This run uses the ASAP7 PDK with modified .lib files. The gates' delay, capacitance and power values were changed, so the results differ from those of the original ASAP7. The other PDK files (.lef, .gds, wire RC) are unchanged.

==> src/rtl/wb_stage_if.sv <==
// MEM->WB boundary bundle: memory-stage results in, register-file write port and
// forwarding taps out. wb_stage connects to the slave modport.
interface wb_stage_if #(
  parameter int XLEN = 32
);
  // MEM stage -> WB stage
  logic            mem_valid;
  logic            mem_reg_we;
  logic [4:0]      mem_rd_addr;
  logic [1:0]      mem_wb_sel;
  logic [XLEN-1:0] mem_alu_result;
  logic [XLEN-1:0] mem_load_data;
  logic [1:0]      mem_load_size;
  logic            mem_load_unsigned;
  logic [XLEN-1:0] mem_pc_plus4;

  // WB stage -> register file / hazard unit
  logic            reg_we;
  logic [4:0]      reg_addr;
  logic [XLEN-1:0] reg_wdata;
  logic            wb_valid;
  logic            wb_fwd_we;
  logic [4:0]      wb_fwd_addr;
  logic [XLEN-1:0] wb_fwd_data;

  modport master (
    output mem_valid, mem_reg_we, mem_rd_addr, mem_wb_sel, mem_alu_result,
           mem_load_data, mem_load_size, mem_load_unsigned, mem_pc_plus4,
    input  reg_we, reg_addr, reg_wdata, wb_valid, wb_fwd_we, wb_fwd_addr, wb_fwd_data
  );

  modport slave (
    input  mem_valid, mem_reg_we, mem_rd_addr, mem_wb_sel, mem_alu_result,
           mem_load_data, mem_load_size, mem_load_unsigned, mem_pc_plus4,
    output reg_we, reg_addr, reg_wdata, wb_valid, wb_fwd_we, wb_fwd_addr, wb_fwd_data
  );
endinterface

==> src/rtl/wb_stage.sv <==
// MEM/WB pipeline register and write-back stage: load formatting, write-back mux,
// register-file write port and forwarding taps. Optional retire counter: WB_RETIRE_CNT_EN.
module wb_stage #(
  parameter int XLEN     = 32,
  parameter int RETIRE_W = 32
) (
  input  logic                clk,
  input  logic                reset_n,
  input  logic                stall,
  input  logic                flush,
  wb_stage_if.slave           bus
`ifdef WB_RETIRE_CNT_EN
  ,
  output logic [RETIRE_W-1:0] retire_cnt
`endif
);

  typedef enum logic [1:0] {
    SEL_ALU  = 2'b00,
    SEL_LOAD = 2'b01,
    SEL_PC4  = 2'b10,
    SEL_RSVD = 2'b11
  } wb_sel_e;

  typedef enum logic [1:0] {
    SIZE_BYTE = 2'b00,
    SIZE_HALF = 2'b01,
    SIZE_WORD = 2'b10,
    SIZE_RSVD = 2'b11
  } load_size_e;

  logic            valid_q;
  logic            reg_we_q;
  logic [4:0]      rd_q;
  wb_sel_e         sel_q;
  logic [XLEN-1:0] alu_q;
  logic [XLEN-1:0] load_data_q;
  load_size_e      size_q;
  logic            unsigned_q;
  logic [XLEN-1:0] pc4_q;
  logic            done_q;

  logic [7:0]      byte_lane;
  logic [15:0]     half_lane;
  logic [XLEN-1:0] load_fmt;
  logic [XLEN-1:0] wb_data;
  logic            writes_rd;

  // done marks an instruction that already spent one cycle in WB while stalled.
  // Setting it on any resident instruction (not only writing ones) leaves reg_we
  // unchanged and makes the retire counter count stalled instructions once.
  always_ff @(posedge clk or negedge reset_n) begin
    if (!reset_n) begin
      valid_q     <= 1'b0;
      reg_we_q    <= 1'b0;
      rd_q        <= '0;
      sel_q       <= SEL_ALU;
      alu_q       <= '0;
      load_data_q <= '0;
      size_q      <= SIZE_BYTE;
      unsigned_q  <= 1'b0;
      pc4_q       <= '0;
      done_q      <= 1'b0;
    end else if (flush) begin
      valid_q <= 1'b0;
      done_q  <= 1'b0;
    end else if (stall) begin
      done_q <= done_q | valid_q;
    end else begin
      valid_q     <= bus.mem_valid;
      reg_we_q    <= bus.mem_reg_we;
      rd_q        <= bus.mem_rd_addr;
      sel_q       <= wb_sel_e'(bus.mem_wb_sel);
      alu_q       <= bus.mem_alu_result;
      load_data_q <= bus.mem_load_data;
      size_q      <= load_size_e'(bus.mem_load_size);
      unsigned_q  <= bus.mem_load_unsigned;
      pc4_q       <= bus.mem_pc_plus4;
      done_q      <= 1'b0;
    end
  end

  always_comb begin
    byte_lane = '0;
    case (alu_q[1:0])
      2'd0:    byte_lane = load_data_q[7:0];
      2'd1:    byte_lane = load_data_q[15:8];
      2'd2:    byte_lane = load_data_q[23:16];
      default: byte_lane = load_data_q[31:24];
    endcase
    half_lane = alu_q[1] ? load_data_q[31:16] : load_data_q[15:0];
  end

  always_comb begin
    load_fmt = load_data_q;
    case (size_q)
      SIZE_BYTE: load_fmt = unsigned_q ? {{(XLEN-8){1'b0}}, byte_lane}
                                       : {{(XLEN-8){byte_lane[7]}}, byte_lane};
      SIZE_HALF: load_fmt = unsigned_q ? {{(XLEN-16){1'b0}}, half_lane}
                                       : {{(XLEN-16){half_lane[15]}}, half_lane};
      default:   load_fmt = load_data_q;
    endcase
  end

  always_comb begin
    wb_data = alu_q;
    case (sel_q)
      SEL_LOAD: wb_data = load_fmt;
      SEL_PC4:  wb_data = pc4_q;
      default:  wb_data = alu_q;
    endcase
  end

  assign writes_rd = valid_q & reg_we_q & (rd_q != 5'd0);

  assign bus.wb_valid    = valid_q;
  assign bus.reg_we      = writes_rd & ~done_q;
  assign bus.reg_addr    = valid_q ? rd_q : 5'd0;
  assign bus.reg_wdata   = valid_q ? wb_data : '0;
  assign bus.wb_fwd_we   = writes_rd;
  assign bus.wb_fwd_addr = bus.reg_addr;
  assign bus.wb_fwd_data = bus.reg_wdata;

`ifdef WB_RETIRE_CNT_EN
  always_ff @(posedge clk or negedge reset_n) begin
    if (!reset_n) begin
      retire_cnt <= '0;
    end else if (valid_q && !done_q && !flush) begin
      retire_cnt <= retire_cnt + RETIRE_W'(1);
    end
  end
`endif

endmodule

==> src/flat_wrapper.sv <==
// flat-port wrapper written by rule: the top's interface ports become plain ports
module wb_stage_flat 
#(
  parameter int XLEN     = 32,
  parameter int RETIRE_W = 32
)
  (clk, reset_n, stall, flush, bus_mem_valid, bus_mem_reg_we, bus_mem_rd_addr, bus_mem_wb_sel, bus_mem_alu_result, bus_mem_load_data, bus_mem_load_size, bus_mem_load_unsigned, bus_mem_pc_plus4, bus_reg_we, bus_reg_addr, bus_reg_wdata, bus_wb_valid, bus_wb_fwd_we, bus_wb_fwd_addr, bus_wb_fwd_data);
  wb_stage_if #(.XLEN(XLEN)) bus_i ();
  input  logic clk;
  input  logic reset_n;
  input  logic stall;
  input  logic flush;
  input wire logic [$bits(bus_i.mem_valid)-1:0] bus_mem_valid;
  input wire logic [$bits(bus_i.mem_reg_we)-1:0] bus_mem_reg_we;
  input wire logic [$bits(bus_i.mem_rd_addr)-1:0] bus_mem_rd_addr;
  input wire logic [$bits(bus_i.mem_wb_sel)-1:0] bus_mem_wb_sel;
  input wire logic [$bits(bus_i.mem_alu_result)-1:0] bus_mem_alu_result;
  input wire logic [$bits(bus_i.mem_load_data)-1:0] bus_mem_load_data;
  input wire logic [$bits(bus_i.mem_load_size)-1:0] bus_mem_load_size;
  input wire logic [$bits(bus_i.mem_load_unsigned)-1:0] bus_mem_load_unsigned;
  input wire logic [$bits(bus_i.mem_pc_plus4)-1:0] bus_mem_pc_plus4;
  output wire logic [$bits(bus_i.reg_we)-1:0] bus_reg_we;
  output wire logic [$bits(bus_i.reg_addr)-1:0] bus_reg_addr;
  output wire logic [$bits(bus_i.reg_wdata)-1:0] bus_reg_wdata;
  output wire logic [$bits(bus_i.wb_valid)-1:0] bus_wb_valid;
  output wire logic [$bits(bus_i.wb_fwd_we)-1:0] bus_wb_fwd_we;
  output wire logic [$bits(bus_i.wb_fwd_addr)-1:0] bus_wb_fwd_addr;
  output wire logic [$bits(bus_i.wb_fwd_data)-1:0] bus_wb_fwd_data;
  assign bus_i.mem_valid = bus_mem_valid;
  assign bus_i.mem_reg_we = bus_mem_reg_we;
  assign bus_i.mem_rd_addr = bus_mem_rd_addr;
  assign bus_i.mem_wb_sel = bus_mem_wb_sel;
  assign bus_i.mem_alu_result = bus_mem_alu_result;
  assign bus_i.mem_load_data = bus_mem_load_data;
  assign bus_i.mem_load_size = bus_mem_load_size;
  assign bus_i.mem_load_unsigned = bus_mem_load_unsigned;
  assign bus_i.mem_pc_plus4 = bus_mem_pc_plus4;
  assign bus_reg_we = bus_i.reg_we;
  assign bus_reg_addr = bus_i.reg_addr;
  assign bus_reg_wdata = bus_i.reg_wdata;
  assign bus_wb_valid = bus_i.wb_valid;
  assign bus_wb_fwd_we = bus_i.wb_fwd_we;
  assign bus_wb_fwd_addr = bus_i.wb_fwd_addr;
  assign bus_wb_fwd_data = bus_i.wb_fwd_data;
  wb_stage #(.XLEN(XLEN), .RETIRE_W(RETIRE_W)) u_core (.clk(clk), .reset_n(reset_n), .stall(stall), .flush(flush), .bus(bus_i));
endmodule
==> config.mk <==
export PLATFORM = asap7
export DESIGN_NAME = wb_stage_flat
export DESIGN_NICKNAME = d
export VERILOG_FILES = /design/src/rtl/wb_stage_if.sv /design/src/rtl/wb_stage.sv /design/src/flat_wrapper.sv
export SDC_FILE = /design/constraint.sdc
export NUM_CORES = 1
export LEC_CHECK = 0
export ABC_AREA = 1
export BUFFER_PORTS_ARGS = -buffer_cell BUFx4_ASAP7_75t_R
export CORE_MARGIN = 1.2
export CORE_UTILIZATION = 30
export CORNER = TC
export CTS_BUF_LIST = BUFx8_ASAP7_75t_R
export DETAILED_ROUTE_END_ITERATION = 16
export HOLD_SLACK_MARGIN = 2.0
export SETUP_SLACK_MARGIN = 50.0
export SYNTH_ARGS = -nofsm -noshare
export SYNTH_HDL_FRONTEND = slang
export SYNTH_SLANG_ARGS = --single-unit
export TC_NLDM_LIB_FILES = /design/modified/asap7sc7p5t_AO_RVT_TT_nldm_211120.lib /design/modified/asap7sc7p5t_INVBUF_RVT_TT_nldm_220122.lib /design/modified/asap7sc7p5t_OA_RVT_TT_nldm_211120.lib /design/modified/asap7sc7p5t_SIMPLE_RVT_TT_nldm_211120.lib /design/modified/asap7sc7p5t_SEQ_RVT_TT_nldm_220123.lib
==> constraint.sdc <==
# times in ps, capacitances in fF
create_clock -name clk -period 400 [get_ports clk]
set_input_delay 80 -clock clk [delete_from_list [all_inputs] [get_ports clk]]
set_output_delay 80 -clock clk [all_outputs]
set_load 2 [all_outputs]
==> asap7_excerpts/config.mk <==
# Some lines of asap7/config.mk
# A value set with ?= is a default, which the design's own settings replace.
export DONT_USE_CELLS          = *x1p*_ASAP7* *xp*_ASAP7*
export DONT_USE_CELLS          += SDF* ICG*
export IO_PLACER_H             ?= M4
export IO_PLACER_V             ?= M5
export MIN_ROUTING_LAYER       ?= M2
export MIN_CLK_ROUTING_LAYER   ?= M4
export MAX_ROUTING_LAYER       ?= M7
==> asap7_excerpts/tech.lef <==
# Some lines of asap7/lef/asap7_tech_1x_201209.lef
LAYER M1
  TYPE ROUTING ;
  DIRECTION VERTICAL ;
  PITCH 0.036 ;
  WIDTH 0.018 ;
END M1
LAYER M2
  TYPE ROUTING ;
  DIRECTION HORIZONTAL ;
  WIDTH 0.018 ;
  PITCH 0.045 0.036 ;
END M2
LAYER M3
  TYPE ROUTING ;
  DIRECTION VERTICAL ;
  PITCH 0.036 ;
  WIDTH 0.018 ;
END M3
LAYER M4
  TYPE ROUTING ;
  DIRECTION HORIZONTAL ;
  PITCH 0.048 ;
  WIDTH 0.024 ;
END M4
LAYER M5
  TYPE ROUTING ;
  DIRECTION VERTICAL ;
  PITCH 0.048 ;
  WIDTH 0.024 ;
END M5
LAYER M6
  TYPE ROUTING ;
  DIRECTION HORIZONTAL ;
  PITCH 0.064 ;
  WIDTH 0.032 ;
END M6
LAYER M7
  TYPE ROUTING ;
  DIRECTION VERTICAL ;
  PITCH 0.064 ;
  WIDTH 0.032 ;
  TYPE ROUTING ;
  DIRECTION VERTICAL ;
END M7
# Some lines of asap7/lef/asap7sc7p5t_28_R_1x_220121a.lef
SITE asap7sc7p5t
  CLASS CORE ;
  SIZE 0.054 BY 0.270 ;
END asap7sc7p5t
==> asap7_excerpts/setRC.tcl <==
# Some lines of asap7/setRC.tcl
# Resistance in kohm and capacitance in fF, per um of wire. Final timing uses extracted values instead.
set_layer_rc -layer M2 -resistance 4.62311E-02 -capacitance 1.84542E-01
set_layer_rc -layer M3 -resistance 3.63251E-02 -capacitance 1.53955E-01
set_layer_rc -layer M4 -resistance 2.03083E-02 -capacitance 1.89434E-01
set_layer_rc -layer M5 -resistance 1.93005E-02 -capacitance 1.71593E-01
set_layer_rc -layer M6 -resistance 1.18619E-02 -capacitance 1.76146E-01
set_layer_rc -layer M7 -resistance 1.25311E-02 -capacitance 1.47030E-01
set_wire_rc -signal -resistance 3.23151E-02 -capacitance 1.73323E-01
set_wire_rc -clock -resistance 5.13971E-02 -capacitance 1.44549E-01
==> asap7_excerpts/modified/cells.lib <==
/* Modified .lib (not the original ASAP7 values) */
/* An excerpt, not the whole library; the values are the modified ones that the flow read. Cells:
   for some kinds of gate, the type with the most instances after synthesis of run 1. It also covers
   part of the worst setup path after layout of run 1. Some of that path's arcs have their delay
   table, with only the index points near the path's slews and loads. Of an arc's conditions, only
   those that set its delay on the path are kept. The other tables are samples, cut to their first
   index points. Units and nominal conditions, the same in each file, are given once. Other cells,
   attributes and tables are omitted. */
/* /design/modified/asap7sc7p5t_AO_RVT_TT_nldm_211120.lib (modified) */
library (asap7sc7p5t_AO_RVT_TT_nldm_211120) {
  delay_model : table_lookup;
  capacitive_load_unit (1,ff);
  leakage_power_unit : "1pW";
  time_unit : "1ps";
  voltage_unit : "1V";
  nom_voltage : 0.7;
  lu_table_template (delay_template_7x7_x1) {
    variable_1 : input_net_transition;
    variable_2 : total_output_net_capacitance;
  }
  power_lut_template (power_template_7x7_x1) {
    variable_1 : input_transition_time;
    variable_2 : total_output_net_capacitance;
  }
  cell (AO21x1_ASAP7_75t_R) {
    area : 0.08748;
    leakage_power () {
      value : 80.0798;
    }
    pin (Y) {
      direction : output;
      function : "(A1 * A2) + (B)";
      internal_power () {
        related_pin : "B";
        when : "(!A1 * !A2)";
        rise_power (power_template_7x7_x1) {
          index_1 ("5, 10, 20");
          index_2 ("0.72, 1.44, 2.88");
          values ( \
            "0.082879, 0.0862033, 0.0889249", \
            "0.0794678, 0.0826043, 0.085426", \
            "0.0761255, 0.078769, 0.0823296" \
          );
        }
      }
    }
    pin (A1) {
      direction : input;
      capacitance : 0.589387;
    }
    pin (A2) {
      direction : input;
      capacitance : 0.604221;
    }
    pin (B) {
      direction : input;
      capacitance : 0.604981;
    }
  }
  cell (AOI21x1_ASAP7_75t_R) {
    area : 0.11664;
    pin (Y) {
      direction : output;
      function : "(!A1 * !B) + (!A2 * !B)";
      timing () {
        related_pin : "A2";
        timing_sense : negative_unate;
        timing_type : combinational;
        cell_fall (delay_template_7x7_x1) {
          index_1 ("20, 40");
          index_2 ("1.44, 2.88, 5.76");
          values ( \
            "13.6286, 18.0548, 26.4592", \
            "17.115, 22.2694, 31.3501" \
          );
        }
      }
    }
    pin (A1) {
      direction : input;
      capacitance : 1.17927;
    }
    pin (A2) {
      direction : input;
      capacitance : 1.02109;
    }
    pin (B) {
      direction : input;
      capacitance : 1.20243;
    }
  }
}
/* /design/modified/asap7sc7p5t_INVBUF_RVT_TT_nldm_220122.lib (modified) */
library (asap7sc7p5t_INVBUF_RVT_TT_nldm_211120) {
  lu_table_template (delay_template_7x7_x1) {
    variable_1 : input_net_transition;
    variable_2 : total_output_net_capacitance;
  }
  cell (BUFx2_ASAP7_75t_R) {
    area : 0.0729;
    leakage_power () {
      value : 103.684;
    }
    pin (Y) {
      direction : output;
      function : "A";
    }
    pin (A) {
      direction : input;
      capacitance : 0.534279;
    }
  }
  cell (BUFx6f_ASAP7_75t_R) {
    area : 0.1458;
    pin (Y) {
      direction : output;
      function : "A";
      timing () {
        related_pin : "A";
        timing_sense : positive_unate;
        timing_type : combinational;
        cell_fall (delay_template_7x7_x1) {
          index_1 ("20, 40, 80, 160");
          index_2 ("2.88, 5.76, 11.52");
          values ( \
            "31.4654, 34.7488, 40.3251", \
            "40.3651, 43.8114, 49.5815", \
            "52.6562, 56.4077, 62.4186", \
            "69.292, 73.4912, 80.0634" \
          );
        }
      }
    }
    pin (A) {
      direction : input;
      capacitance : 1.20287;
    }
  }
  cell (INVx1_ASAP7_75t_R) {
    area : 0.04374;
    leakage_power () {
      value : 49.624;
    }
    pin (Y) {
      direction : output;
      function : "!A";
      timing () {
        related_pin : "A";
        timing_sense : negative_unate;
        timing_type : combinational;
        cell_fall (delay_template_7x7_x1) {
          index_1 ("5, 10, 20");
          index_2 ("0.72, 1.44");
          values ( \
            "4.80414, 6.71698", \
            "6.17042, 8.12768", \
            "8.08488, 10.6994" \
          );
        }
      }
    }
    pin (A) {
      direction : input;
      capacitance : 0.526939;
    }
  }
}
/* /design/modified/asap7sc7p5t_OA_RVT_TT_nldm_211120.lib (modified) */
library (asap7sc7p5t_OA_RVT_TT_nldm_211120) {
  lu_table_template (delay_template_7x7_x1) {
    variable_1 : input_net_transition;
    variable_2 : total_output_net_capacitance;
  }
  cell (OAI21x1_ASAP7_75t_R) {
    area : 0.11664;
    leakage_power () {
      value : 84.051;
    }
    pin (Y) {
      direction : output;
      function : "(!A1 * !A2) + (!B)";
      timing () {
        related_pin : "B";
        timing_sense : negative_unate;
        timing_type : combinational;
        when : "(!A1 * A2)";
        cell_fall (delay_template_7x7_x1) {
          index_1 ("5, 10, 20, 40");
          index_2 ("0.72, 1.44");
          values ( \
            "10.6957, 13.5134", \
            "12.76, 15.4473", \
            "16.1434, 19.5082", \
            "20.7721, 25.2766" \
          );
        }
      }
    }
    pin (A1) {
      direction : input;
      capacitance : 1.1124;
    }
    pin (A2) {
      direction : input;
      capacitance : 0.952497;
    }
    pin (B) {
      direction : input;
      capacitance : 1.25069;
    }
  }
}
/* /design/modified/asap7sc7p5t_SIMPLE_RVT_TT_nldm_211120.lib (modified) */
library (asap7sc7p5t_SIMPLE_RVT_TT_nldm_211120) {
  lu_table_template (delay_template_7x7_x1) {
    variable_1 : input_net_transition;
    variable_2 : total_output_net_capacitance;
  }
  power_lut_template (power_template_7x7_x1) {
    variable_1 : input_transition_time;
    variable_2 : total_output_net_capacitance;
  }
  cell (AND2x2_ASAP7_75t_R) {
    area : 0.08748;
    leakage_power () {
      value : 88.3737;
    }
    pin (Y) {
      direction : output;
      function : "(A * B)";
      timing () {
        related_pin : "A";
        timing_sense : positive_unate;
        timing_type : combinational;
        cell_rise (delay_template_7x7_x1) {
          index_1 ("5, 10");
          index_2 ("1.44, 2.88");
          values ( \
            "18.4443, 21.8454", \
            "19.594, 22.9849" \
          );
        }
      }
    }
    pin (A) {
      direction : input;
      capacitance : 0.502659;
    }
    pin (B) {
      direction : input;
      capacitance : 0.547375;
    }
  }
  cell (NAND2x1_ASAP7_75t_R) {
    area : 0.08748;
    leakage_power () {
      value : 60.2154;
    }
    pin (Y) {
      direction : output;
      function : "(!A) + (!B)";
      timing () {
        related_pin : "A";
        timing_sense : negative_unate;
        timing_type : combinational;
        cell_rise (delay_template_7x7_x1) {
          index_1 ("5, 10, 20");
          index_2 ("0.72, 1.44, 2.88");
          values ( \
            "12.5563, 16.143, 23.1386", \
            "14.6319, 18.3363, 25.3086", \
            "19.0583, 22.6929, 29.7516" \
          );
        }
      }
    }
    pin (A) {
      direction : input;
      capacitance : 1.02979;
    }
    pin (B) {
      direction : input;
      capacitance : 1.02994;
    }
  }
  cell (NOR2x1_ASAP7_75t_R) {
    area : 0.08748;
    leakage_power () {
      value : 55.8027;
    }
    pin (Y) {
      direction : output;
      function : "(!A * !B)";
      timing () {
        related_pin : "A";
        timing_sense : negative_unate;
        timing_type : combinational;
        cell_rise (delay_template_7x7_x1) {
          index_1 ("5, 10, 20");
          index_2 ("0.72, 1.44");
          values ( \
            "13.0096, 16.9424", \
            "15.1173, 19.0811", \
            "18.4636, 22.8743" \
          );
        }
      }
      internal_power () {
        related_pin : "B";
        rise_power (power_template_7x7_x1) {
          index_1 ("5, 10, 20");
          index_2 ("0.72, 1.44, 2.88");
          values ( \
            "0.161938, 0.165111, 0.167392", \
            "0.156803, 0.161687, 0.163042", \
            "0.153278, 0.15588, 0.158772" \
          );
        }
      }
    }
    pin (A) {
      direction : input;
      capacitance : 0.771047;
    }
    pin (B) {
      direction : input;
      capacitance : 0.783229;
    }
  }
  cell (OR2x2_ASAP7_75t_R) {
    area : 0.08748;
    leakage_power () {
      value : 172.714;
    }
    pin (Y) {
      direction : output;
      function : "(A) + (B)";
      timing () {
        related_pin : "A";
        timing_sense : positive_unate;
        timing_type : combinational;
        cell_rise (delay_template_7x7_x1) {
          index_1 ("5, 10");
          index_2 ("1.44, 2.88, 5.76");
          values ( \
            "22.4281, 26.5177, 33.8335", \
            "24.5666, 28.6756, 35.9947" \
          );
        }
      }
    }
    pin (A) {
      direction : input;
      capacitance : 0.390172;
    }
    pin (B) {
      direction : input;
      capacitance : 0.400988;
    }
  }
  cell (TIEHIx1_ASAP7_75t_R) {
    area : 0.04374;
    leakage_power () {
      value : 0.455953;
    }
    pin (H) {
      direction : output;
      function : "1";
    }
  }
  cell (XOR2x2_ASAP7_75t_R) {
    area : 0.16038;
    leakage_power () {
      value : 150.756;
    }
    pin (Y) {
      direction : output;
      function : "(A * !B) + (!A * B)";
      timing () {
        related_pin : "A";
        timing_sense : negative_unate;
        timing_type : combinational;
        when : "B";
        cell_rise (delay_template_7x7_x1) {
          index_1 ("10, 20, 40");
          index_2 ("1.44, 2.88");
          values ( \
            "29.7423, 33.0906", \
            "32.6076, 35.9202", \
            "37.1672, 40.5129" \
          );
        }
      }
    }
    pin (A) {
      direction : input;
      capacitance : 0.73667;
    }
    pin (B) {
      direction : input;
      capacitance : 0.777625;
    }
  }
}
/* /design/modified/asap7sc7p5t_SEQ_RVT_TT_nldm_220123.lib (modified) */
library (asap7sc7p5t_SEQ_RVT_TT_nldm_220123) {
  lu_table_template (delay_template_7x7) {
    variable_1 : input_net_transition;
    variable_2 : total_output_net_capacitance;
  }
  power_lut_template (passive_power_template_7x1) {
    variable_1 : input_transition_time;
  }
  cell (DFFASRHQNx1_ASAP7_75t_R) {
    area : 0.37908;
    leakage_power () {
      value : 259.7;
    }
    pin (QN) {
      direction : output;
      function : "IQN";
      timing () {
        related_pin : "CLK";
        timing_sense : non_unate;
        timing_type : rising_edge;
        cell_fall (delay_template_7x7) {
          index_1 ("20, 40");
          index_2 ("0.72, 1.44, 2.88, 5.76");
          values ( \
            "51.6467, 56.8952, 65.0756, 77.1639", \
            "56.7389, 61.9937, 70.1765, 82.2685" \
          );
        }
      }
    }
    pin (CLK) {
      direction : input;
      capacitance : 0.486044;
      internal_power () {
        when : "(!D * !RESETN * !SETN * !QN)";
        rise_power (passive_power_template_7x1) {
          index_1 ("5, 10, 20");
          values ( \
            "0.19225, 0.190158, 0.186644" \
          );
        }
      }
    }
    pin (D) {
      direction : input;
      capacitance : 0.589763;
    }
    pin (RESETN) {
      direction : input;
      capacitance : 0.776779;
    }
    pin (SETN) {
      direction : input;
      capacitance : 1.13342;
    }
    ff (IQN,IQNN) {
      clear : "!SETN";
      clocked_on : "CLK";
      next_state : "!D";
      preset : "!RESETN";
    }
  }
}
# results with the modified .lib
Yosys cells after proc, flatten, opt, wreduce, memory -nomap -nowiden
Cells that the tools add are included.
Word-level totals
  register bits: 109
  word-level logic and storage cells: 39
  output and inout bits: 77
  input port bits: 112
Operators by class
  eq/ne operators: 6
  mux-type cells: 12
  bitwise logic cells: 7
  reductions and logical operators: 4
Operator list (number)
  32-bit one-hot mux with 2 select lines: 2
  32-bit two-way mux: 3
  8-bit one-hot mux with 3 select lines: 1
  16-bit two-way mux: 1
  2-bit by 1-bit == test with 1-bit output (second input constant): 3
  5-bit two-way mux: 1
  5-bit nonzero test: 1
  2-bit == test (second input constant): 2
  2-bit zero test: 2
  1-bit two-way mux: 4
  1-bit AND: 3
  1-bit inverter: 3
  2-bit by 1-bit inequality test with 1-bit output (second input constant): 1
  2-bit AND reduction: 1
  1-bit OR: 1

Logic depth before layout (Yosys ltp)
Gate-level depths: netlist of run 1.
  word-level depth: 6
  depth in mapped cells: 11
  mapped depth without buffers: 9

Worst setup path before layout of run 1
No wires, ideal clock.
  kind: reg2out
  start point: register u_core.alu_q[1]
  end point: output port bus_wb_fwd_data[21]
  data arrival time: 336.4 ps
  slack: -16.4 ps
  required time: 320.0 ps
  buffers on the path: 3
  stages on the path, launching flop included: 11
  cells stage by stage: DFFASRHQNx1 -> BUFx12f -> OAI21x1 -> NAND2x1 -> AOI21x1 -> AOI21x1 -> BUFx6f -> AOI21x1 -> INVx2 -> AOI21x1 -> BUFx2
On the way
  cells in the longest elaborated chain, start to end: 6
  elaborated cells on any way between the ends: 10
  classes of those cells: eq/ne: 2; mux: 7; reduce/logical: 1
RTL lines
  from (decl): RTL line wb_stage.sv:36  | logic [XLEN-1:0] alu_q;
  from (signal assigned): RTL line wb_stage.sv:74  | alu_q <= bus.mem_alu_result;
  2-bit == test, or another cell as far along: RTL line wb_stage.sv:85  | case (alu_q[1:0])
  8-bit one-hot mux with 3 select lines: RTL line wb_stage.sv:85
  32-bit two-way mux: RTL line wb_stage.sv:97  | SIZE_BYTE: load_fmt = unsigned_q ? {{(XLEN-8){1'b0}}, byte_lane}
  32-bit one-hot mux with 2 select lines (*): RTL line wb_stage.sv:96  | case (size_q)
  32-bit one-hot mux with 2 select lines (*): RTL line wb_stage.sv:107  | case (sel_q)
  32-bit two-way mux (*): RTL line wb_stage.sv:119  | assign bus.reg_wdata = valid_q ? wb_data : '0;
  to (decl): RTL line flat_wrapper.sv:28  | output wire logic [$bits(bus_i.wb_fwd_data)-1:0] bus_wb_fwd_data;
Mark *: on every way between the ends. The rest lies on a longest branch, timed or not.

Worst setup path after layout of run 1
  start point: register u_core.alu_q[1]
  end point: output port bus_reg_wdata[19]
On the way
  cells in the longest elaborated chain, start to end: 6
  elaborated cells on any way between the ends: 10
  classes of those cells: eq/ne: 2; mux: 7; reduce/logical: 1
RTL lines
  2-bit == test, or another cell as far along: RTL line wb_stage.sv:85
  8-bit one-hot mux with 3 select lines: RTL line wb_stage.sv:85
  32-bit two-way mux: RTL line wb_stage.sv:97
  32-bit one-hot mux with 2 select lines (*): RTL line wb_stage.sv:96
  32-bit one-hot mux with 2 select lines (*): RTL line wb_stage.sv:107
  32-bit two-way mux (*): RTL line wb_stage.sv:119
  to (decl): RTL line flat_wrapper.sv:24  | output wire logic [$bits(bus_i.reg_wdata)-1:0] bus_reg_wdata;
Marked as above.

The excerpt's cells in the synthesized netlist of run 1
Cells by type
  NOR2x1: number 135, total area 11.810 µm²
  AO21x1: number 124, total area 10.848 µm²
  DFFASRHQNx1: number 109, total area 41.320 µm²
  INVx1: number 105, total area 4.593 µm²
  BUFx2: number 71, total area 5.176 µm²
  AOI21x1: number 53, total area 6.182 µm²
  NAND2x1: number 19, total area 1.662 µm²
  OAI21x1: number 11, total area 1.283 µm²
  OR2x2: number 9, total area 0.787 µm²
  AND2x2: number 5, total area 0.437 µm²
  BUFx6f: number 2, total area 0.292 µm²
  XOR2x2: number 1, total area 0.160 µm²
  TIEHIx1: number 1, total area 0.044 µm²
  types not in the excerpt (9): number 71, total area 8.806 µm²
  total: number 716, total area 93.399 µm²

Worst setup path after layout of run 1, arc by arc
Loads are pin plus wire capacitance. Wire resistance can move a delay away from a plain table lookup.
Start of the path
  kind: reg2out
  clock arrival at the launching flip-flop: 89.9 ps
Arcs
  DFFASRHQNx1: timing arc CLK->QN, transitions rise->fall, wire delay to the input 0.0 ps, input transition 34.2 ps, output load 2.60 fF, arc delay 67.0 ps
  BUFx6f: timing arc A->Y, transitions fall->fall, wire delay to the input 0.1 ps, input transition 32.9 ps, output load 4.95 fF, arc delay 39.5 ps
  XOR2x2: timing arc A->Y, transitions fall->rise, wire delay to the input 0.2 ps, input transition 16.6 ps, output load 1.34 fF, arc delay 31.4 ps
  OAI21x1: timing arc B->Y, transitions rise->fall, wire delay to the input 0.1 ps, input transition 11.2 ps, output load 1.07 fF, arc delay 14.5 ps
  AOI21x1: timing arc A2->Y, transitions fall->rise, wire delay to the input 0.0 ps, input transition 20.6 ps, output load 2.95 fF, arc delay 23.6 ps
  AOI21x1: timing arc A2->Y, transitions rise->fall, wire delay to the input 0.2 ps, input transition 34.7 ps, output load 5.62 fF, arc delay 29.2 ps
  BUFx6f: timing arc A->Y, transitions fall->fall, wire delay to the input 0.7 ps, input transition 47.3 ps, output load 6.93 fF, arc delay 46.7 ps
  AOI21x1: timing arc A2->Y, transitions fall->rise, wire delay to the input 1.7 ps, input transition 22.1 ps, output load 0.55 fF, arc delay 13.9 ps
  INVx1: timing arc A->Y, transitions rise->fall, wire delay to the input 0.0 ps, input transition 19.3 ps, output load 1.08 fF, arc delay 9.2 ps
  AOI21x1: timing arc A2->Y, transitions fall->rise, wire delay to the input 0.1 ps, input transition 9.9 ps, output load 2.66 fF, arc delay 19.4 ps
  BUFx4f: timing arc A->Y, transitions rise->rise, wire delay to the input 0.4 ps, input transition 44.6 ps, output load 2.27 fF, arc delay 39.4 ps
End of the path
  data arrival time: 427.6 ps
  required time: 320.0 ps
  slack: -107.6 ps

# results with the modified .lib
==> flow_summary.json, run 1 <==
{
  "tns_ps": -6027,
  "ant_nets": 0,
  "period_needed_ps": 507.6,
  "report.final.setup_viol": 64,
  "status": "finished, violations left",
  "layout_common_cells": "BUFx4 (140), NOR2x1 (130), AO21x1 (124), DFFASRHQNx1 (109), TIEHIx1 (109)",
  "drt-total-wl_um": 2391,
  "min_path_type": "input pin to async pin",
  "dr.first_iter.drc_count": 105,
  "fin_crit_sh_pct": 126.9,
  "total_power_uw": 784.6,
  "final_nets": 1108,
  "startpoint_type": "flop",
  "crit_required_ps": 320,
  "clock_skew_ps": 0.4970,
  "grt_pass1_vias": 6489,
  "cp-end-kind": "output pin",
  "grt.total_usage_pct": 7.211,
  "ir_worst_vdd_mv": 2.334,
  "final_common_cell": "BUFx4",
  "criticalPathCategory": "flop to output pin",
  "cts_sinks": 109,
  "cts_tree": "done",
  "grt_max_degree": 89,
  "layout_setup_ws_ps": -107.6,
  "worstPathArrival_ps": 428,
  "synth_xor_area_share_pct": 0.1717,
  "dieArea_sq_um": 401.8,
  "core_sq_um": 303.3,
  "synth_fa_ha_area_share_pct": 0,
  "synth_compound_area_share_pct": 26.90,
  "die_w_um": 20.04,
  "postSynthAreaPerCell_sq_um": 0.1304,
  "grt_pass1_wl_um": 3636,
  "rsz0062_at_grt": "true",
  "pre_cts_ws_ps": -10.31,
  "yosysSeqAreaShare_pct": 44.24,
  "synthSimpleGateAreaFrac_pct": 16.50,
  "slew_headroom_pct": 51.57,
  "dp.cells": 1097,
  "numCtsBuffers": 9,
  "start_util_pct": 30.80,
  "vias_per_cell": 6.134,
  "layout-drive-gt1-share_pct": 29.77,
  "synth_top_area_cell": "DFFASRHQNx1",
  "max_freq_mhz": 1970,
  "ys_warn_count": 1,
  "h-tree-depth": 3,
  "power.leakage_nw": 77.68,
  "synth_cell_types": 22,
  "wl_per_cell_um": 2.118,
  "synthTopCellsByArea": "DFFASRHQNx1 (44%), NOR2x1 (13%), AO21x1 (12%)",
  "dp_hpwl_um": 1891,
  "hold_violations": 0,
  "critPathMaxFanout": 5,
  "drc": 0,
  "synth_top_area_share_pct": 44.24,
  "worst_pin_slew_ps": 155.0,
  "path_clk_slew_ps": 34,
  "netlist_area_sq_um": 93.40,
  "ys_seq_elements": 109,
  "ctsRootBufferMaster": "BUFx8",
  "vias": 6925,
  "violations": "setup timing",
  "io_pins": 189,
  "clock_latency_ps": 91,
  "dr.pass1.iters": 4,
  "area_growth_pct": 35.03,
  "diodes": 0,
  "async_flop_share_pct": 100.0,
  "cts_max_path_buffers": 2,
  "cap_violations": 0,
  "gp_congestion": 0.5278,
  "grt-ovfl-total": 0,
  "std_cell_rows": 64,
  "finalNonFillerCells": 1129,
  "powerDensity_nw_per_um2": 6221,
  "port-buffer-count": 188,
  "fp.dieH_um": 20.04,
  "synth_comb_area_leader": "compound AO/OA/AOI/OAI gates",
  "maxSlewViolCount": 0,
  "ys.flop_type": "DFFASRHQNx1",
  "synth_cells": 716,
  "rrSetupSlack_ps": 202
}
==> synth_stat cells (5+ instances only) <==
master,n
OA21x2,7
AOI21x1,53
NOR2x1,135
INVx1,105
AND2x2,5
OAI21x1,11
BUFx3,5
INVx2,10
BUFx2,71
DFFASRHQNx1,109
AO21x1,124
OR2x2,9
AOI22x1,41
NAND2x1,19
==> layer usage <==
layer	GRT usage [%]	wire length, um
M3	13.83	1107
M7	0	0
M2	15.42	906
M6	0	0
M4	3.671	257
M5	2.498	120
==> registers in the layout, summed over array words and instances, names as in the netlist <==
register,count
u_core.alu_q,32
u_core.load_data_q,32
u_core.pc4_q,32
u_core.rd_q,5
u_core.sel_q,2
u_core.size_q,2
u_core.bus.wb_valid,1
u_core.done_q,1
u_core.reg_we_q,1
u_core.unsigned_q,1
==> kinds of logic (layout without fill, tap and decap cells) <==
kind of cell | count (synthesis) | count (layout)
buffers and inverters | 194 | 370
AND/OR/NAND/NOR | 174 | 174
AO/OA/AOI/OAI | 237 | 238
other | 1 | 109
XOR/XNOR | 1 | 1
flip-flops | 109 | 109
==> power breakdown <==
part / leakage [nW] / total, mW / switching, mW / internal [mW]
sequential: 16.8 / 0.251 / 0.0320 / 0.219
clock: 2.85 / 0.212 / 0.132 / 0.0805
combinational: 58.1 / 0.322 / 0.184 / 0.138
total: 77.7 / 0.785 / 0.348 / 0.437
==> worst paths after layout <==
path | startpoint | end | depth (start not counted)
min reg2reg | u_core.alu_q[7] | u_core.alu_q[7] | 2
min | reset_n | u_core.load_data_q[26] | 2
max in group asynchronous | reset_n | u_core.pc4_q[13] | 3
max | u_core.alu_q[1] | bus_reg_wdata[19] | 10
min in group clk | bus_mem_load_data[10] | u_core.load_data_q[10] | 2
max reg2reg | u_core.size_q[1] | u_core.size_q[1] | 4
==> final cells by class <==
cell class              instances  area, sq um
clock buffers                   9        1.575
tie cells                     109        4.768
repair buffers                239        26.97
flip-flops and latches        109        41.32
clock inverters                 7        1.473
well taps                     128        3.732
fillers                      1562        177.1
inverters                     115        5.190
multi-input cells             413        41.09
==> stage by stage <==
step | hold WS (ps) | util [%] | cell area, sq um
after global placement | 76.17 | 39.33 | 119.3
after detailed placement | 76.28 | 39.33 | 119.3
after CTS | 20.12 | 41.13 | 124.7
final | 21.90 | 41.59 | 126.1
after global routing | 17.12 | 41.59 | 126.1
after floorplan | 60.95 | - | 98.75
==> critical path, cell delays in order, from the launching register on <==
cell         delay [ps]
DFFASRHQNx1          67
BUFx6f               40
XOR2x2               31
OAI21x1              15
AOI21x1              24
AOI21x1              29
BUFx6f               47
AOI21x1              14
INVx1                 9
AOI21x1              19
BUFx4f               39
==> repair_timing <==
item,CTS,global route
setup buffers,5,7
endpoints found under the setup margin,76,77
hold buffers,1,0
endpoints found under the hold margin,8,0
gates cloned,1,2
pin swaps,14,13
gates resized for setup,84,16
Power figures use the tool's default switching activity.
==> run 2: changes to the inputs <==
Settings changed: BUFFER_PORTS_ARGS -buffer_cell BUFx4_ASAP7_75t_R to -buffer_cell BUFx2_ASAP7_75t_R, PLACE_DENSITY from default to 0.64.
# results with the modified .lib
==> flow_summary.json, run 2 (synthesized netlist as in run 1, its figures left out) <==
{
  "fp.dieH_um": 20.04,
  "ir_worst_vdd_mv": 1.927,
  "period_needed_ps": 501.8,
  "grt-ovfl-total": 0,
  "drc": 0,
  "layout-drive-gt1-share_pct": 27.71,
  "startpoint_type": "flop",
  "slew_headroom_pct": 32.17,
  "cts_max_path_buffers": 2,
  "grt_pass1_vias": 6513,
  "fin_crit_sh_pct": 125.4,
  "gp_congestion": 0.5447,
  "dieArea_sq_um": 401.8,
  "final_common_cell": "BUFx2",
  "min_path_type": "input pin to flop",
  "io_pins": 189,
  "ctsRootBufferMaster": "BUFx8",
  "die_w_um": 20.04,
  "cts_tree": "done",
  "vias": 6799,
  "critical_path.slowest_cell": "DFFASRHQNx1",
  "top_regs": "u_core.alu_q x32, u_core.load_data_q x32, u_core.pc4_q x32",
  "cts_sinks": 109,
  "crit_required_ps": 320,
  "max_freq_mhz": 1993,
  "port-buffer-count": 188,
  "power.leakage_nw": 62.48,
  "h-tree-depth": 3,
  "grt.total_usage_pct": 7.122,
  "cp-end-kind": "output pin",
  "layout_common_cells": "BUFx2 (141), NOR2x1 (134), AO21x1 (124), DFFASRHQNx1 (109), TIEHIx1 (109)",
  "final_nets": 1086,
  "start_util_pct": 30.80,
  "cts_hold_buffers": 0,
  "diodes": 0,
  "cap_violations": 0,
  "path_clk_slew_ps": 32,
  "worst_pin_slew_ps": 217.0,
  "dr.first_iter.drc_count": 197,
  "dp_hpwl_um": 1851,
  "wl_per_cell_um": 2.137,
  "layout_setup_ws_ps": -101.8,
  "grt_max_degree": 111,
  "clock_skew_ps": 3.044,
  "crit_top_cell": "NOR2x1",
  "dp.cells": 1086,
  "maxSlewViolCount": 0,
  "total_power_uw": 729.3,
  "numCtsBuffers": 9,
  "report.final.setup_viol": 64,
  "status": "finished, violations left",
  "criticalPathCategory": "flop to output pin",
  "rsz0062_at_grt": "true",
  "n_fill_cell": 1561,
  "powerDensity_nw_per_um2": 6265,
  "hold_violations": 0,
  "violations": "setup timing",
  "area_growth_pct": 24.63,
  "dr.pass1.iters": 3,
  "core_sq_um": 303.3,
  "worstPathCellList": "BUFx3, NOR2x1, AO21x1, NOR2x1, OAI21x1, NAND2x1, AOI21x1, BUFx2",
  "critPathMaxFanout": 16,
  "clock_latency_ps": 87,
  "drt-total-wl_um": 2364,
  "std_cell_rows": 64,
  "grt_pass1_wl_um": 3591,
  "worstPathArrival_ps": 422,
  "ant_nets": 0,
  "vias_per_cell": 6.147,
  "max_stage_delay_ps": 74,
  "finalNonFillerCells": 1106
}
## run 2: final timing paths
path,slack (ps),cells after the start,end,startpoint
worst max-delay path,-102,8,bus_reg_wdata[5],u_core.alu_q[1]
worst min-delay path,16,2,u_core.pc4_q[16],bus_mem_pc_plus4[16]
min in group asynchronous,24,1,u_core.load_data_q[20],reset_n
worst max register to register,211,4,u_core.bus.wb_valid,u_core.bus.wb_valid
worst min register to register,75,2,u_core.alu_q[27],u_core.alu_q[27]
max in group asynchronous,239,2,u_core.size_q[0],reset_n
## run 2: where the power goes
part	switching (mW)	total, mW	leakage, nW	internal [mW]
clock network	0.117	0.189	2.27	0.0725
registers	0.0325	0.251	16.8	0.219
logic	0.177	0.289	43.5	0.112
## run 2: cell type report
type                       instances  area, sq um  share of cell area (%)
clock buffer                       9        1.575                   1.353
timing repair buffer             218        18.27                   15.69
multi-input combinational        412        40.81                   35.06
inverter                         115        5.176                   4.446
tap                              128        3.732                   3.206
tie                              109        4.768                   4.096
sequential                       109        41.32                   35.50
clock inverter                     6       0.7582                  0.6513
## run 2: timing repair
item	CTS	global route
gates resized for setup	47	0
setup buffers	5	0
endpoints found under the setup margin	65	77
## run 2: routing by layer
| metal | track usage [%] | up-vias | wire length, um |
|---|---|---|---|
| M7 | 0 | - | 0 |
| M6 | 0 | 0 | 0 |
| M5 | 2.527 | 0 | 119 |
| M4 | 3.260 | 96 | 246 |
| M3 | 13.19 | 345 | 1068 |
| M2 | 16.07 | 3713 | 930 |
| M1 | - | 2645 | - |
## run 2: worst max-delay path, delay by kind of cell, from the launching register on
family                 cells  cell delay [ps]
AOI/OAI and AO/OA          3               70
buffers and inverters      2              105
DFF                        1               74
and+or+nand+nor            3               83
## run 2: stage by stage
stage	area, sq um	TNS [ps]	util (%)	hold WS [ps]	setup slack, ps
6_report	116.4	-5809	38.38	16.45	-101.8
5_1_grt	116.4	-7160	38.38	10.92	-122.2
4_1_cts	116.4	-6007	38.38	13.63	-102.3
3_5_place_dp	112.8	-160.5	37.19	76.06	-7.729
3_3_place_gp	112.8	-49.74	37.19	76.04	-3.193
2_1_floorplan	98.75	-137.3	-	60.95	-16.39
==> run 3: changes to the inputs <==
Settings changed: RECOVER_POWER from default to 50.
# results with the modified .lib
==> flow_summary.json, run 3 (synthesized netlist as in run 1, its figures left out) <==
{
  "holdCritStartpoint": "bus_mem_alu_result[11]",
  "cap_violations": 0,
  "layout-drive-gt1-share_pct": 27.71,
  "path_clk_slew_ps": 32,
  "std_cell_rows": 64,
  "drc": 0,
  "startpoint_type": "flop",
  "final_area_sq_um": 115.5,
  "rsz0062_at_grt": "true",
  "numCtsBuffers": 9,
  "n_fill_cell": 1571,
  "fp.dieH_um": 20.04,
  "drt-total-wl_um": 2369,
  "cts_hold_buffers": 0,
  "grt-ovfl-total": 0,
  "vias_per_cell": 6.137,
  "grt_pass1_vias": 6513,
  "timing.hold.ws_ps": 16.56,
  "grt_max_degree": 111,
  "min_path_type": "input pin to flop",
  "maxSlewViolCount": 265,
  "final-seq-area_sq_um": 41.32,
  "dr.pass1.iters": 3,
  "status": "finished, violations left",
  "cp-end-kind": "output pin",
  "r2r_start": "u_core.bus.wb_valid",
  "power.leakage_nw": 61.07,
  "h-tree-depth": 3,
  "powerDensity_nw_per_um2": 6319,
  "cts_tree": "done",
  "violations": "slew limit, setup timing",
  "grt_pass1_wl_um": 3591,
  "clock_latency_ps": 87,
  "dp_hpwl_um": 1851,
  "grt.total_usage_pct": 7.122,
  "diodes": 0,
  "layout_setup_ws_ps": -100.9,
  "fin_crit_sh_pct": 125.2,
  "r2r-end": "u_core.bus.wb_valid",
  "ant_nets": 0,
  "core_sq_um": 303.3,
  "multi_input_area_sq_um": 40.81,
  "clock_skew_ps": 2.869,
  "period_needed_ps": 500.9,
  "area_growth_pct": 23.70,
  "rrSetupSlack_ps": 209,
  "worstPathArrival_ps": 421,
  "slew_headroom_pct": -48.14,
  "start_util_pct": 30.80,
  "wl_per_cell_um": 2.142,
  "pre_cts_ws_ps": -7.729,
  "whs_path_depth": 2,
  "critPathMaxFanout": 16,
  "worst_pin_slew_ps": 474.0,
  "io_pins": 189,
  "ir_worst_vdd_mv": 1.925,
  "layout_common_cells": "BUFx2 (147), NOR2x1 (134), AO21x1 (124), DFFASRHQNx1 (109), TIEHIx1 (109)",
  "final_nets": 1086,
  "ff2ff_path_depth": 4,
  "post_dp_cell_area_sq_um": 112.8,
  "gp_congestion": 0.5447,
  "dieArea_sq_um": 401.8,
  "final_common_cell": "BUFx2",
  "die_w_um": 20.04,
  "total_power_uw": 730.1,
  "dr.first_iter.drc_count": 214,
  "crit_required_ps": 320,
  "report.final.setup_viol": 64,
  "tns_ps": -5800,
  "hold_violations": 0,
  "max_freq_mhz": 1996,
  "cts_max_path_buffers": 2,
  "ctsRootBufferMaster": "BUFx8",
  "criticalPathCategory": "flop to output pin",
  "vias": 6788,
  "top_regs": "u_core.alu_q x32, u_core.load_data_q x32, u_core.pc4_q x32",
  "min_to": "u_core.alu_q[11]",
  "port-buffer-count": 188,
  "cts_sinks": 109
}
[run 3: cell types whose count changed in the layout (fill, tap and decap cells not counted)]
| cell | before | now |
|---|---|---|
| BUFx24 | 2 | 0 |
| BUFx2 | 141 | 147 |
| BUFx6f | 9 | 8 |
| BUFx5 | 1 | 0 |
| BUFx3 | 65 | 63 |
[run 3: worst max-delay path by stage]
stage | startpoint | endpoint | slack (ps) | cells past startpoint
3_5_place_dp | u_core.alu_q[1] | bus_reg_wdata[21] | -8 | 10
3_3_place_gp | u_core.alu_q[1] | bus_reg_wdata[19] | -3 | 10
5_1_grt | u_core.alu_q[1] | bus_wb_fwd_data[21] | -122 | 10
2_1_floorplan | u_core.alu_q[1] | bus_wb_fwd_data[21] | -16 | 10
4_1_cts | u_core.alu_q[1] | bus_reg_wdata[21] | -102 | 10
6_report | u_core.alu_q[1] | bus_reg_wdata[5] | -101 | 8
[run 3: per-layer routing]
metal | vias up | track usage [%] | wire [um]
M1 | 2645 | - | -
M2 | 3722 | 16.07 | 942
M3 | 327 | 13.19 | 1068
M4 | 94 | 3.260 | 239
M5 | 0 | 2.527 | 118
M6 | 0 | 0 | 0
M7 | - | 0 | 0
[run 3: worst max-delay path, cell delays in order (launching register included)]
cell and delay, ps:
DFFASRHQNx1 74, BUFx3 63, NOR2x1 30, AO21x1 33, NOR2x1 20, OAI21x1 20, NAND2x1 33, AOI21x1 16
BUFx2 41
[run 3: cell type report]
type | count | share of cell area (%)
repair buffers | 218 | 15.06
well taps | 128 | 3.231
multi-input cells | 412 | 35.32
clock buffers | 9 | 1.363
clock inverters | 6 | 0.6562
flip-flops and latches | 109 | 35.76
inverters | 115 | 4.480
tie cells | 109 | 4.127
[run 3: repair_timing]
item                                    CTS  global route
endpoints found under the setup margin   65            77
setup buffers                             5             0
gates resized for setup                  47             0
[run 3: stage by stage]
stage               cells  utilization [%]
floorplan             824                -
global placement     1086            37.19
detailed placement   1086            37.19
CTS                  1106            38.38
global route         1106            38.10
finish               1106            38.10
[run 3: where the power goes]
group / leakage, nW / internal [mW] / switching (mW) / total [mW]
clock: 2.27 / 0.0725 / 0.117 / 0.190
sequential: 16.8 / 0.219 / 0.0325 / 0.251
combinational: 42.0 / 0.112 / 0.177 / 0.289
total: 61.1 / 0.403 / 0.327 / 0.730
